===== config.mk =====
export PLATFORM = ihp-sg13g2
export DESIGN_NAME = ps_buffer_reader
export DESIGN_NICKNAME = d
export VERILOG_FILES = /design/src/rtl/ps_buffer_reader_pkg.sv /design/src/rtl/ps_buffer_reader_rd_fifo.sv /design/src/rtl/ps_buffer_reader.sv
export SDC_FILE = /design/constraint.sdc
export NUM_CORES = 1
export LEC_CHECK = 0
export BUFFER_PORTS_ARGS = -buffer_cell sg13g2_buf_2
export CAP_MARGIN = 15
export CORE_AREA = 24 24 254 257
export CTS_BUF_LIST = sg13g2_buf_2 sg13g2_buf_4 sg13g2_buf_8
export DETAILED_ROUTE_END_ITERATION = 10
export DIE_AREA = 0 0 278 281
export PLACE_DENSITY = 0.59
export SYNTH_ARGS = -nofsm -noshare
export SYNTH_HDL_FRONTEND = slang
export SYNTH_SLANG_ARGS = --single-unit

===== constraint.sdc =====
create_clock -name ClkRs_ix -period 1.5 [get_ports ClkRs_ix]
set_input_delay 0 -clock ClkRs_ix [delete_from_list [all_inputs] [get_ports ClkRs_ix]]
set_output_delay 0 -clock ClkRs_ix [all_outputs]
set_load 0.02 [all_outputs]

===== src/rtl/ps_buffer_reader_pkg.sv =====
// Shared types for the PS shared-memory buffer reader.
// Clock/reset bundle, reader FSM states, shared-memory word width.
package MCPkg;

  localparam int SHMEM_DW = 32;

  typedef struct packed {
    logic clk;
    logic reset;
  } ckrs_t;

  typedef enum logic [1:0] {
    IDLE,
    READ,
    DRAIN,
    FLUSH
  } rdbuf_state_t;

endpackage


===== src/rtl/ps_buffer_reader_rd_fifo.sv =====
// Synchronous FIFO for the buffer reader return path.
// Ports: clk_i, rst_ni, clr_i, wr_i/wdata_i, rd_i/rdata_o, count_o.
module rd_fifo #(
  parameter int DEPTH = 4,
  parameter int WIDTH = 33
) (
  input  logic                           clk_i,
  input  logic                           rst_ni,
  input  logic                           clr_i,
  input  logic                           wr_i,
  input  logic [WIDTH-1:0]               wdata_i,
  input  logic                           rd_i,
  output logic [WIDTH-1:0]               rdata_o,
  output logic [$clog2(DEPTH+1)-1:0]     count_o
);

  localparam int CW = $clog2(DEPTH + 1);
  localparam int PW = (DEPTH > 1) ? $clog2(DEPTH) : 1;

  logic [WIDTH-1:0] mem_q [DEPTH];
  logic [PW-1:0]    wp_q;
  logic [PW-1:0]    rp_q;
  logic [CW-1:0]    cnt_q;
  logic             wr_ok;
  logic             rd_ok;

  function automatic logic [PW-1:0] inc(input logic [PW-1:0] p);
    return (p == PW'(DEPTH - 1)) ? '0 : p + PW'(1);
  endfunction

  assign wr_ok   = wr_i && (cnt_q != CW'(DEPTH));
  assign rd_ok   = rd_i && (cnt_q != '0);
  assign rdata_o = mem_q[rp_q];
  assign count_o = cnt_q;

  always_ff @(posedge clk_i or negedge rst_ni) begin
    if (!rst_ni) begin
      wp_q  <= '0;
      rp_q  <= '0;
      cnt_q <= '0;
    end else if (clr_i) begin
      wp_q  <= '0;
      rp_q  <= '0;
      cnt_q <= '0;
    end else begin
      if (wr_ok) wp_q <= inc(wp_q);
      if (rd_ok) rp_q <= inc(rp_q);
      unique case ({wr_ok, rd_ok})
        2'b10:   cnt_q <= cnt_q + CW'(1);
        2'b01:   cnt_q <= cnt_q - CW'(1);
        default: ;
      endcase
    end
  end

  always_ff @(posedge clk_i) begin
    if (wr_ok && !clr_i) mem_q[wp_q] <= wdata_i;
  end

endmodule


===== src/rtl/ps_buffer_reader.sv =====
// PL reader: fetches a word span from PS shared BRAM into a valid/ready stream.
// Ports: ClkRs_ix, start/base/len/abort, busy/done/err, mem_* BRAM port, data/valid/ready/last.
module ps_buffer_reader
  import MCPkg::*;
#(
  parameter int DEPTH_WORDS  = 1024,
  parameter int READ_LATENCY = 2,
  parameter int FIFO_DEPTH   = 4
) (
  input  ckrs_t                ClkRs_ix,
  input  logic                 start_i,
  input  logic [31:0]          base_addr_i,
  input  logic [15:0]          len_i,
  input  logic                 abort_i,
  output logic                 busy_o,
  output logic                 done_o,
  output logic                 err_o,
  output logic                 mem_en_o,
  output logic [3:0]           mem_we_o,
  output logic [31:0]          mem_addr_o,
  output logic [31:0]          mem_din_o,
  input  logic [SHMEM_DW-1:0]  mem_dout_i,
  output logic [SHMEM_DW-1:0]  data_o,
  output logic                 valid_o,
  input  logic                 ready_i,
  output logic                 last_o
);

  localparam int L  = READ_LATENCY;
  localparam int CW = $clog2(FIFO_DEPTH + 1);

  logic clk;
  logic rst_n;
  assign clk   = ClkRs_ix.clk;
  assign rst_n = ClkRs_ix.reset;

  rdbuf_state_t state_q, state_d;

  logic [31:0]         base_q;
  logic [15:0]         len_q;
  logic [15:0]         issued_q;
  logic [1:0]          flush_q;
  logic                done_q;
  logic                err_q;
  logic [L-1:0]        vld_sh_q;
  logic [L-1:0]        lst_sh_q;

  logic                illegal;
  logic                accept;
  logic [15:0]         len_m1;
  logic [7:0]          occ;
  logic                credit_ok;
  logic                pop;
  logic                final_pop;
  logic                fifo_clr;
  logic                fifo_wr;
  logic [SHMEM_DW:0]   fifo_rdata;
  logic [CW-1:0]       fifo_cnt;

  assign illegal = (base_addr_i[1:0] != 2'b00)
                || (len_i == 16'd0)
                || (32'(len_i) > 32'(DEPTH_WORDS));
  assign accept  = (state_q == IDLE) && start_i && !illegal;
  assign len_m1  = len_q - 16'd1;

  // Credit: reads in flight plus words held must leave room in the FIFO.
  always_comb begin
    occ = 8'(fifo_cnt);
    for (int i = 0; i < L; i++) occ = occ + 8'(vld_sh_q[i]);
  end
  assign credit_ok = occ < 8'(FIFO_DEPTH);

  assign pop       = valid_o && ready_i;
  assign final_pop = pop && fifo_rdata[SHMEM_DW];

  always_ff @(posedge clk or negedge rst_n) begin
    if (!rst_n) state_q <= IDLE;
    else        state_q <= state_d;
  end

  always_comb begin
    state_d = state_q;
    unique case (state_q)
      IDLE:  if (accept) state_d = READ;
      READ: begin
        if (abort_i)
          state_d = FLUSH;
        else if (mem_en_o && issued_q == len_m1)
          state_d = DRAIN;
      end
      // Hold DRAIN through the done pulse so busy drops one cycle later.
      DRAIN: begin
        if (done_q)
          state_d = IDLE;
        else if (abort_i && !final_pop)
          state_d = FLUSH;
      end
      FLUSH: if (flush_q == 2'(L - 1)) state_d = IDLE;
      default: state_d = IDLE;
    endcase
  end

  always_comb begin
    busy_o     = state_q != IDLE;
    mem_en_o   = (state_q == READ) && !abort_i && credit_ok;
    mem_addr_o = '0;
    if (mem_en_o) mem_addr_o = base_q + {14'd0, issued_q, 2'b00};
    fifo_clr   = state_q == FLUSH;
    fifo_wr    = vld_sh_q[L-1] && (state_q != FLUSH);
    valid_o    = (fifo_cnt != '0) && (state_q != FLUSH);
    data_o     = valid_o ? fifo_rdata[SHMEM_DW-1:0] : '0;
    last_o     = valid_o && fifo_rdata[SHMEM_DW];
  end

  assign done_o    = done_q;
  assign err_o     = err_q;
  assign mem_we_o  = '0;
  assign mem_din_o = '0;

  always_ff @(posedge clk or negedge rst_n) begin
    if (!rst_n) begin
      base_q   <= '0;
      len_q    <= '0;
      issued_q <= '0;
      flush_q  <= '0;
      done_q   <= 1'b0;
      err_q    <= 1'b0;
      vld_sh_q <= '0;
      lst_sh_q <= '0;
    end else begin
      if (accept) begin
        base_q   <= base_addr_i;
        len_q    <= len_i;
        issued_q <= '0;
      end else if (mem_en_o) begin
        issued_q <= issued_q + 16'd1;
      end
      flush_q <= (state_q == FLUSH) ? flush_q + 2'd1 : 2'd0;
      done_q  <= final_pop && (state_q == DRAIN);
      err_q   <= (state_q == IDLE) && start_i && illegal;
      // Latency tracker: marks the cycle each read's data is on mem_dout_i.
      for (int i = 0; i < L; i++) begin
        if (i == 0) begin
          vld_sh_q[0] <= mem_en_o;
          lst_sh_q[0] <= mem_en_o && (issued_q == len_m1);
        end else begin
          vld_sh_q[i] <= vld_sh_q[i-1];
          lst_sh_q[i] <= lst_sh_q[i-1];
        end
      end
    end
  end

  rd_fifo #(
    .DEPTH (FIFO_DEPTH),
    .WIDTH (SHMEM_DW + 1)
  ) u_fifo (
    .clk_i   (clk),
    .rst_ni  (rst_n),
    .clr_i   (fifo_clr),
    .wr_i    (fifo_wr),
    .wdata_i ({lst_sh_q[L-1], mem_dout_i}),
    .rd_i    (pop),
    .rdata_o (fifo_rdata),
    .count_o (fifo_cnt)
  );

endmodule


===== ihp-sg13g2_excerpts/config.mk =====
# Excerpt of ihp-sg13g2/config.mk
# The design's config.mk overrides what is set with ?=.
export DONT_USE_CELLS += \
sg13g2_lgcp_1 \
sg13g2_sighold \
sg13g2_slgcp_1 \
sg13g2_dfrbp_2
export IO_PLACER_V ?= Metal2
export IO_PLACER_H ?= Metal3
export MIN_ROUTING_LAYER    ?= Metal2
export MAX_ROUTING_LAYER    ?= Metal5

===== ihp-sg13g2_excerpts/tech.lef =====
# Excerpt of ihp-sg13g2/lef/sg13g2_tech.lef
LAYER Metal1
  TYPE ROUTING ;
  DIRECTION HORIZONTAL ;
  PITCH 0.42 ;
  WIDTH 0.16 ;
END Metal1
LAYER Metal2
  TYPE ROUTING ;
  DIRECTION VERTICAL ;
  PITCH 0.48 ;
  WIDTH 0.20 ;
END Metal2
LAYER Metal3
  TYPE ROUTING ;
  DIRECTION HORIZONTAL ;
  PITCH 0.42 ;
  WIDTH 0.20 ;
END Metal3
LAYER Metal4
  TYPE ROUTING ;
  DIRECTION VERTICAL ;
  PITCH 0.48 ;
  WIDTH 0.20 ;
END Metal4
LAYER Metal5
  TYPE ROUTING ;
  DIRECTION HORIZONTAL ;
  PITCH 0.42 ;
  WIDTH 0.20 ;
END Metal5
# Excerpt of ihp-sg13g2/lef/sg13g2_stdcell.lef
SITE CoreSite
  CLASS CORE ;
  SIZE 0.48 BY 3.78 ;
END CoreSite

===== ihp-sg13g2_excerpts/setRC.tcl =====
# Excerpt of ihp-sg13g2/setRC.tcl
# kohm/um and pF/um, for estimates until the routed wires are extracted.
set_layer_rc -layer Metal2 -resistance 2.53519E-03 -capacitance 1.69121E-04
set_layer_rc -layer Metal3 -resistance 1.54329E-03 -capacitance 1.82832E-04
set_layer_rc -layer Metal4 -resistance 6.31424E-04 -capacitance 1.66454E-04
set_layer_rc -layer Metal5 -resistance 6.84051E-04 -capacitance 8.57431E-05
set_wire_rc -signal -resistance 2.07259E-03 -capacitance 1.73072E-04
set_wire_rc -clock -resistance 2.48603E-03 -capacitance 1.44812E-04

===== ihp-sg13g2_excerpts/cells.lib =====
/* Excerpt of the cell library that the flow read, with its values unchanged. It holds, for a
   selection of cell families, the type with the most instances after synthesis. It also covers part
   of the worst setup path after synthesis. Some of that path's arcs have their delay table, with
   only the index points near the path's slews and loads. The other tables are samples, cut to their
   first index points. Other cells, attributes and tables are omitted. */
/* ihp-sg13g2/lib/sg13g2_stdcell_typ_1p20V_25C.lib */
library (sg13g2_stdcell_typ_1p20V_25C) {
  delay_model : table_lookup;
  capacitive_load_unit (1,pf);
  leakage_power_unit : "1pW";
  time_unit : "1ns";
  voltage_unit : "1V";
  nom_temperature : 25;
  nom_voltage : 1.2;
  operating_conditions (sg13g2_stdcell_typ_1p20V_25C) {
    process : 1;
    temperature : 25;
    voltage : 1.2;
  }
  lu_table_template (TIMING_DELAY_7x7ds1) {
    variable_1 : input_net_transition;
    variable_2 : total_output_net_capacitance;
  }
  power_lut_template (passive_POWER_7x1ds1) {
    variable_1 : input_transition_time;
  }
  cell (sg13g2_buf_1) {
    area : 7.2576;
    cell_leakage_power : 110.317;
    pin (X) {
      direction : "output";
      function : "A";
      max_capacitance : 0.3;
    }
    pin (A) {
      direction : "input";
      capacitance : 0.00226339;
    }
  }
  cell (sg13g2_buf_2) {
    area : 9.072;
    pin (X) {
      direction : "output";
      function : "A";
      max_capacitance : 0.6;
      timing () {
        related_pin : "A";
        timing_sense : positive_unate;
        timing_type : combinational;
        cell_rise (TIMING_DELAY_7x7ds1) {
          index_1 ("0.0186, 0.0966, 0.174");
          index_2 ("0.001, 0.0468");
          values ( \
            "0.0560683, 0.126202", \
            "0.0935084, 0.164723", \
            "0.117733, 0.190429" \
          );
        }
      }
    }
    pin (A) {
      direction : "input";
      capacitance : 0.00261926;
    }
  }
  cell (sg13g2_dfrbpq_1) {
    area : 48.9888;
    cell_leakage_power : 510.516;
    pin (Q) {
      direction : "output";
      function : "IQ";
      max_capacitance : 0.3;
      timing () {
        related_pin : "CLK";
        timing_sense : non_unate;
        timing_type : rising_edge;
        cell_rise (TIMING_DELAY_7x7ds1) {
          index_1 ("0.0186, 0.0966, 0.174");
          index_2 ("0.001, 0.0234");
          values ( \
            "0.156312, 0.221556", \
            "0.193883, 0.259702", \
            "0.219552, 0.28525" \
          );
        }
      }
    }
    pin (CLK) {
      direction : "input";
      capacitance : 0.00276968;
      internal_power () {
        rise_power (passive_POWER_7x1ds1) {
          index_1 ("0.0186, 0.0966, 0.174");
          values ( \
            "0.0110468, 0.0106605, 0.0106869" \
          );
        }
      }
    }
    pin (D) {
      direction : "input";
      capacitance : 0.00141962;
    }
    pin (RESET_B) {
      direction : "input";
      capacitance : 0.00508666;
    }
    ff (IQ,IQN) {
      clear : "RESET_B'";
      clocked_on : "CLK";
      next_state : "D";
    }
  }
  cell (sg13g2_inv_4) {
    area : 10.8864;
    pin (Y) {
      direction : "output";
      function : "!(A)";
      max_capacitance : 1.2;
      timing () {
        related_pin : "A";
        timing_sense : negative_unate;
        timing_type : combinational;
        cell_rise (TIMING_DELAY_7x7ds1) {
          index_1 ("0.0186, 0.0966, 0.174");
          index_2 ("0.001, 0.0936");
          values ( \
            "0.01671, 0.0844096", \
            "0.031066, 0.126824", \
            "0.0379709, 0.16034" \
          );
        }
      }
    }
    pin (A) {
      direction : "input";
      capacitance : 0.0112211;
    }
  }
  cell (sg13g2_mux2_1) {
    area : 18.144;
    cell_leakage_power : 246.339;
    pin (X) {
      direction : "output";
      function : "(!S*A0)+(S*A1)";
      max_capacitance : 0.3;
    }
    pin (A0) {
      direction : "input";
      capacitance : 0.00278055;
    }
    pin (A1) {
      direction : "input";
      capacitance : 0.00288461;
    }
    pin (S) {
      direction : "input";
      capacitance : 0.00505031;
    }
  }
  cell (sg13g2_nand2_1) {
    area : 7.2576;
    cell_leakage_power : 81.2456;
    pin (Y) {
      direction : "output";
      function : "!(A*B)";
      max_capacitance : 0.3;
    }
    pin (A) {
      direction : "input";
      capacitance : 0.00288593;
    }
    pin (B) {
      direction : "input";
      capacitance : 0.00297812;
    }
  }
  cell (sg13g2_nand4_1) {
    area : 10.8864;
    pin (Y) {
      direction : "output";
      function : "!(A*B*C*D)";
      max_capacitance : 0.3;
      timing () {
        related_pin : "C";
        timing_sense : negative_unate;
        timing_type : combinational;
        cell_fall (TIMING_DELAY_7x7ds1) {
          index_1 ("0.0186, 0.0966");
          index_2 ("0.001, 0.0234, 0.039");
          values ( \
            "0.0791897, 0.257114, 0.379621", \
            "0.10484, 0.287102, 0.410026" \
          );
        }
      }
    }
    pin (A) {
      direction : "input";
      capacitance : 0.00287103;
    }
    pin (B) {
      direction : "input";
      capacitance : 0.00301034;
    }
    pin (C) {
      direction : "input";
      capacitance : 0.00302907;
    }
    pin (D) {
      direction : "input";
      capacitance : 0.00299934;
    }
  }
  cell (sg13g2_nor2_1) {
    area : 7.2576;
    cell_leakage_power : 82.9235;
    pin (Y) {
      direction : "output";
      function : "!(A+B)";
      max_capacitance : 0.3;
    }
    pin (A) {
      direction : "input";
      capacitance : 0.00304068;
    }
    pin (B) {
      direction : "input";
      capacitance : 0.00291906;
    }
  }
  cell (sg13g2_nor3_1) {
    area : 9.072;
    pin (Y) {
      direction : "output";
      function : "!(A+B+C)";
      max_capacitance : 0.3;
      timing () {
        related_pin : "A";
        timing_sense : negative_unate;
        timing_type : combinational;
        cell_rise (TIMING_DELAY_7x7ds1) {
          index_1 ("0.0186, 0.0966, 0.174");
          index_2 ("0.001, 0.0234");
          values ( \
            "0.0767666, 0.275602", \
            "0.10234, 0.302984", \
            "0.117871, 0.324683" \
          );
        }
      }
    }
    pin (A) {
      direction : "input";
      capacitance : 0.00301098;
    }
    pin (B) {
      direction : "input";
      capacitance : 0.00302226;
    }
    pin (C) {
      direction : "input";
      capacitance : 0.00289876;
    }
  }
}

### Use of the excerpt's cells after synthesis

Instances and area
* dfrbpq_1: number 213, total area 10434.6 µm²
* mux2_1: number 176, total area 3193.3 µm²
* buf_1: number 84, total area 609.6 µm²
* nor2_1: number 78, total area 566.1 µm²
* nand2_1: number 59, total area 428.2 µm²
* buf_2: number 22, total area 199.6 µm²
* nand4_1: number 14, total area 152.4 µm²
* nor3_1: number 14, total area 127.0 µm²
* inv_4: number 1, total area 10.9 µm²
* types not in the excerpt (32): number 392, total area 5125.4 µm²
* total: number 1053, total area 20847.2 µm²

### Slew, load and delay along the worst setup path after synthesis

No wires, ideal clock.

* path type: reg-to-reg
* launch clock arrival: 0.0000 ns

Arcs
* dfrbpq_1: timing arc CLK -> Q, edge in and out rise -> rise, input slew 0.0000 ns, load capacitance 0.0119 pF, cell delay 0.1791 ns, output arrival 0.1791 ns
* inv_1: timing arc A -> Y, edge in and out rise -> fall, input slew 0.0591 ns, load capacitance 0.0203 pF, cell delay 0.0868 ns, output arrival 0.2659 ns
* nor3_1: timing arc A -> Y, edge in and out fall -> rise, input slew 0.0734 ns, load capacitance 0.0057 pF, cell delay 0.1366 ns, output arrival 0.4025 ns
* nand2_2: timing arc A -> Y, edge in and out rise -> fall, input slew 0.1131 ns, load capacitance 0.0213 pF, cell delay 0.1073 ns, output arrival 0.5098 ns
* inv_4: timing arc A -> Y, edge in and out fall -> rise, input slew 0.0877 ns, load capacitance 0.0122 pF, cell delay 0.0407 ns, output arrival 0.5505 ns
* and4_1: timing arc C -> X, edge in and out rise -> rise, input slew 0.0324 ns, load capacitance 0.0027 pF, cell delay 0.1468 ns, output arrival 0.6973 ns
* buf_2: timing arc A -> X, edge in and out rise -> rise, input slew 0.0388 ns, load capacitance 0.0168 pF, cell delay 0.0900 ns, output arrival 0.7873 ns
* and4_1: timing arc C -> X, edge in and out rise -> rise, input slew 0.0463 ns, load capacitance 0.0027 pF, cell delay 0.1519 ns, output arrival 0.9392 ns
* buf_2: timing arc A -> X, edge in and out rise -> rise, input slew 0.0376 ns, load capacitance 0.0203 pF, cell delay 0.0948 ns, output arrival 1.0341 ns
* nand4_1: timing arc C -> Y, edge in and out rise -> fall, input slew 0.0530 ns, load capacitance 0.0050 pF, cell delay 0.1231 ns, output arrival 1.1571 ns
* xor2_1: timing arc B -> X, edge in and out fall -> fall, input slew 0.0976 ns, load capacitance 0.0028 pF, cell delay 0.1176 ns, output arrival 1.2747 ns
* nor2_1: timing arc B -> Y, edge in and out fall -> rise, input slew 0.0544 ns, load capacitance 0.0014 pF, cell delay 0.0485 ns, output arrival 1.3232 ns

* arrival time: 1.3232 ns
* data required time: 1.3778 ns
* slack: 0.0546 ns

==> results.cfg <==
[outcome]
status = finished with violations
violations = max-fanout violations, negative setup slack

[drt]
vias = 8792
post_drt_via_cell_ratio = 5.505
post_drt_wl_per_cell_microns = 27.21
ant_nets = 0
postRouteWirelength_mm = 43.46
drc = 0
drtIter0Drc = 386
drt_pre_antenna_iters = 4

[timing]
worst-slew-pin-transition_ns = 0.2697
finClkSkew_ns = 0.01807
setup_repair_after_global_routing_missed_its_margin = true
final.setup.worst_slack_ns = -0.3279
timing.final.crit_share_pct = 121.9
timing.final.crit_period_ns = 1.828
number_of_max_fanout_violations_in_the_final_report = 1
timing.fmax_mhz = 547.1
drv_slew = 0
max-slew-margin-rel_pct = 89.24
report.final.hold_viol_count = 0
finalSetupViolations = 26

[cells_and_area]
design_area_sq_um = 27120
nets = 1665
instances_no_fill = 1597
area.growth.synth_to_final_pct = 30.08
final_core_util_pct = 52.00
antennaDiodeCount = 0
layout-drive-gt1-share_pct = 21.60

[synth]
ys_top_cells_by_count = sg13g2_dfrbpq_1 (213), sg13g2_mux2_1 (176), sg13g2_buf_1 (84)
post-synth-top-area-fraction_pct = 50.05
post-synth-top-count-cell = sg13g2_dfrbpq_1
yosys_register_bits = 213
postSynth.topFlopCell = sg13g2_dfrbpq_1
synth.yosys.seq_area_share_pct = 50.05
synth_top_cell_by_area = sg13g2_dfrbpq_1
synth_area_leaders = sg13g2_dfrbpq_1 (50%), sg13g2_mux2_1 (15%), sg13g2_mux4_1 (6.0%)
synthDistinctLibCells = 41
netlist_instances = 1053
mappedNetlistArea_sq_um = 20850
yosysWarnings = 1
syn_avg_cell_area_sq_um = 19.80

[global_routing]
grt_max_degree = 17
grt_pass1_vias = 9559
wire_length_of_the_first_global_routing_pass_mm = 66.18
globalRouteTotalUtil_pct = 7.285
grt-ovfl-total = 0
grt_antenna_before_repair = 0

[setup_path]
worstSetupStartpointType = register
worst_ep_arrival_time_ns = 1.83
worstSetupEndpointType = primary output
cp_max_fo = 6
timing_worst_setup_path_type = reg -> out
required_ns = 1.50

[placed_design]
placed_cell_count = 1418
io_buffer_count = 153
gpl.final_weighted_congestion = 0.5441
dp_hpwl_mm = 31.76
dpl_cell_area_sq_um = 23760

[flow_run]
maxCapViolCount = 0

[pwr]
seq_power_share_pct = 54.9
vdd_ir_drop_max_mv = 10.09
cellPowerDensity_nw_per_um2 = 756.6
internal_power_mw = 15.71
design_power_total_mw = 20.52
cellLeakagePower_nw = 1756
clock_power_share_pct = 24.1
power_switching_mw = 4.808
pwr-share-comb_pct = 21.0
p_sw_share_pct = 23.43

[floorplan]
nWellTaps = 0
core-area_sq_um = 52150
num_rows = 60
die_x_microns = 278
io_pins = 191
floorplan.die_area_sq_um = 78120
floorplan.die.height_microns = 281
floorplan.initialDensity_pct = 39.98

[clock_network]
clk_latency_ns = 0.28
path_clk_slew_ns = 0.04
cts_tree = done

[worst_hold_path]
holdCritPathClass = clk -> async
## cell usage in the layout, fill, tap and decap left out, types with 7 or more instances in the layout
cell | Yosys | final
sg13g2_xor2_1 | 17 | 17
sg13g2_a21oi_2 | 1 | 21
sg13g2_tielo | 1 | 36
sg13g2_a21o_1 | 10 | 10
sg13g2_a22oi_1 | 7 | 7
sg13g2_buf_8 | 8 | 72
sg13g2_a21oi_1 | 39 | 19
sg13g2_nor3_1 | 14 | 10
sg13g2_o21ai_1 | 37 | 37
sg13g2_nor2b_1 | 10 | 9
sg13g2_or2_1 | 8 | 8
sg13g2_buf_4 | 7 | 15
sg13g2_buf_1 | 84 | 136
sg13g2_inv_1 | 30 | 32
sg13g2_mux2_1 | 176 | 176
sg13g2_a221oi_1 | 8 | 8
sg13g2_tiehi | 1 | 132
sg13g2_dlygate4sd3_1 | 0 | 76
sg13g2_nand4_1 | 14 | 14
sg13g2_nand2_1 | 59 | 54
sg13g2_dfrbpq_1 | 213 | 202
sg13g2_nand3_1 | 34 | 34
sg13g2_dfrbpq_2 | 0 | 11
sg13g2_mux4_1 | 33 | 33
sg13g2_and3_1 | 9 | 8
sg13g2_nor2_1 | 78 | 76
sg13g2_inv_2 | 1 | 16
sg13g2_xnor2_1 | 39 | 39
sg13g2_buf_2 | 22 | 182
sg13g2_and2_1 | 55 | 54
## per-stage QoR
stage / setup TNS, ns / hold WS [ns] / worst slack (ns)
2_1_floorplan: 0 / 0.08734 / 0.05461
4_1_cts: -6.286 / 0.02042 / -0.3442
3_3_place_gp: -0.3772 / 0.09701 / -0.06293
5_1_grt: -10.59 / 0.03476 / -0.4945
6_report: -6.100 / 0.05381 / -0.3279
3_5_place_dp: -0.8767 / 0.09701 / -0.09773
## layout make-up
cell class,instances,area [sq um]
sequential,213,10450
tie,168,1219
clock inverter,18,137.9
fill,2851,25030
clock buffer,51,1203
timing repair buffer,430,4592
inverter,32,188.7
multi-input combinational,685,9322
## flip-flops by register name (all words and copies together) (netlist names)
signal and flops:
lst_sh_q 2, u_fifo.mem_q 132, u_fifo.rp_q 2, vld_sh_q 2, issued_q 16, u_fifo.count_o 3, base_q 32, len_q 16
u_fifo.wp_q 2, flush_q 2, done_o 1, err_o 1, state_q 2
## final timing paths
path                        startpoint  cells after the start  slack, ns              to
max                        issued_q[1]                     11      -0.33  mem_addr_o[25]
min                        ClkRs_ix[0]                      2       0.05     issued_q[9]
max reg2reg                   len_q[4]                      9      -0.04      state_q[0]
min reg2reg                lst_sh_q[0]                      0       0.21     lst_sh_q[1]
max in group asynchronous  ClkRs_ix[0]                      2       1.40  u_fifo.wp_q[1]
min in group ClkRs_ix        len_i[14]                      5       0.11           err_o
## layer usage
metal / routed length (microns) / up-vias / GRT usage, %
Metal1: - / 4732 / -
Metal2: 23240 / 3946 / 17.49
Metal3: 19620 / 112 / 12.08
Metal4: 565 / 2 / 0.05414
Metal5: 24 / - / 0
## what timing repair did
item / in CTS / in global routing
hold buffers: 76 / 0
resized for setup: 50 / 39
endpoints found under the hold margin: 174 / 0
endpoints found under the setup margin: 52 / 95
gates cloned: 0 / 0
pin swaps: 37 / 29
setup buffers: 22 / 12
## critical path: stages, from the launching register on
cell	delay, ns
sg13g2_dfrbpq_2	0.19
sg13g2_a22oi_1	0.09
sg13g2_o21ai_1	0.16
sg13g2_a221oi_1	0.11
sg13g2_or3_2	0.27
sg13g2_buf_1	0.11
sg13g2_a21oi_2	0.07
sg13g2_o21ai_1	0.07
sg13g2_buf_2	0.12
sg13g2_a21oi_2	0.07
sg13g2_mux2_1	0.20
sg13g2_buf_8	0.09
## kinds of logic (layout without fill, tap and decap cells)
family                    count (synthesis)  count (layout)  share of synthesized area [%]
other                                     2             168                        0.06963
buffers and inverters                   153             531                          6.145
DFF                                     213             213                          50.05
xor gates and xnor gates                 56              56                          3.899
AOI/OAI and AO/OA                       102             102                          4.907
and+or+nand+nor                         317             317                          13.48
muxes                                   210             210                          21.45
## power groups by stage
| stage | sequential [mW] | clock (mW) | combinational, mW |
|---|---|---|---|
| floorplan | 11.1 | 0 | 3.14 |
| global placement | 11.3 | 0 | 4.03 |
| detailed placement | 11.4 | 0 | 4.06 |
| CTS | 11.3 | 4.99 | 4.26 |
| global route | 11.4 | 5.32 | 4.72 |
| finish | 11.3 | 4.94 | 4.30 |
Note: power is estimated with default switching activity, not from simulation.
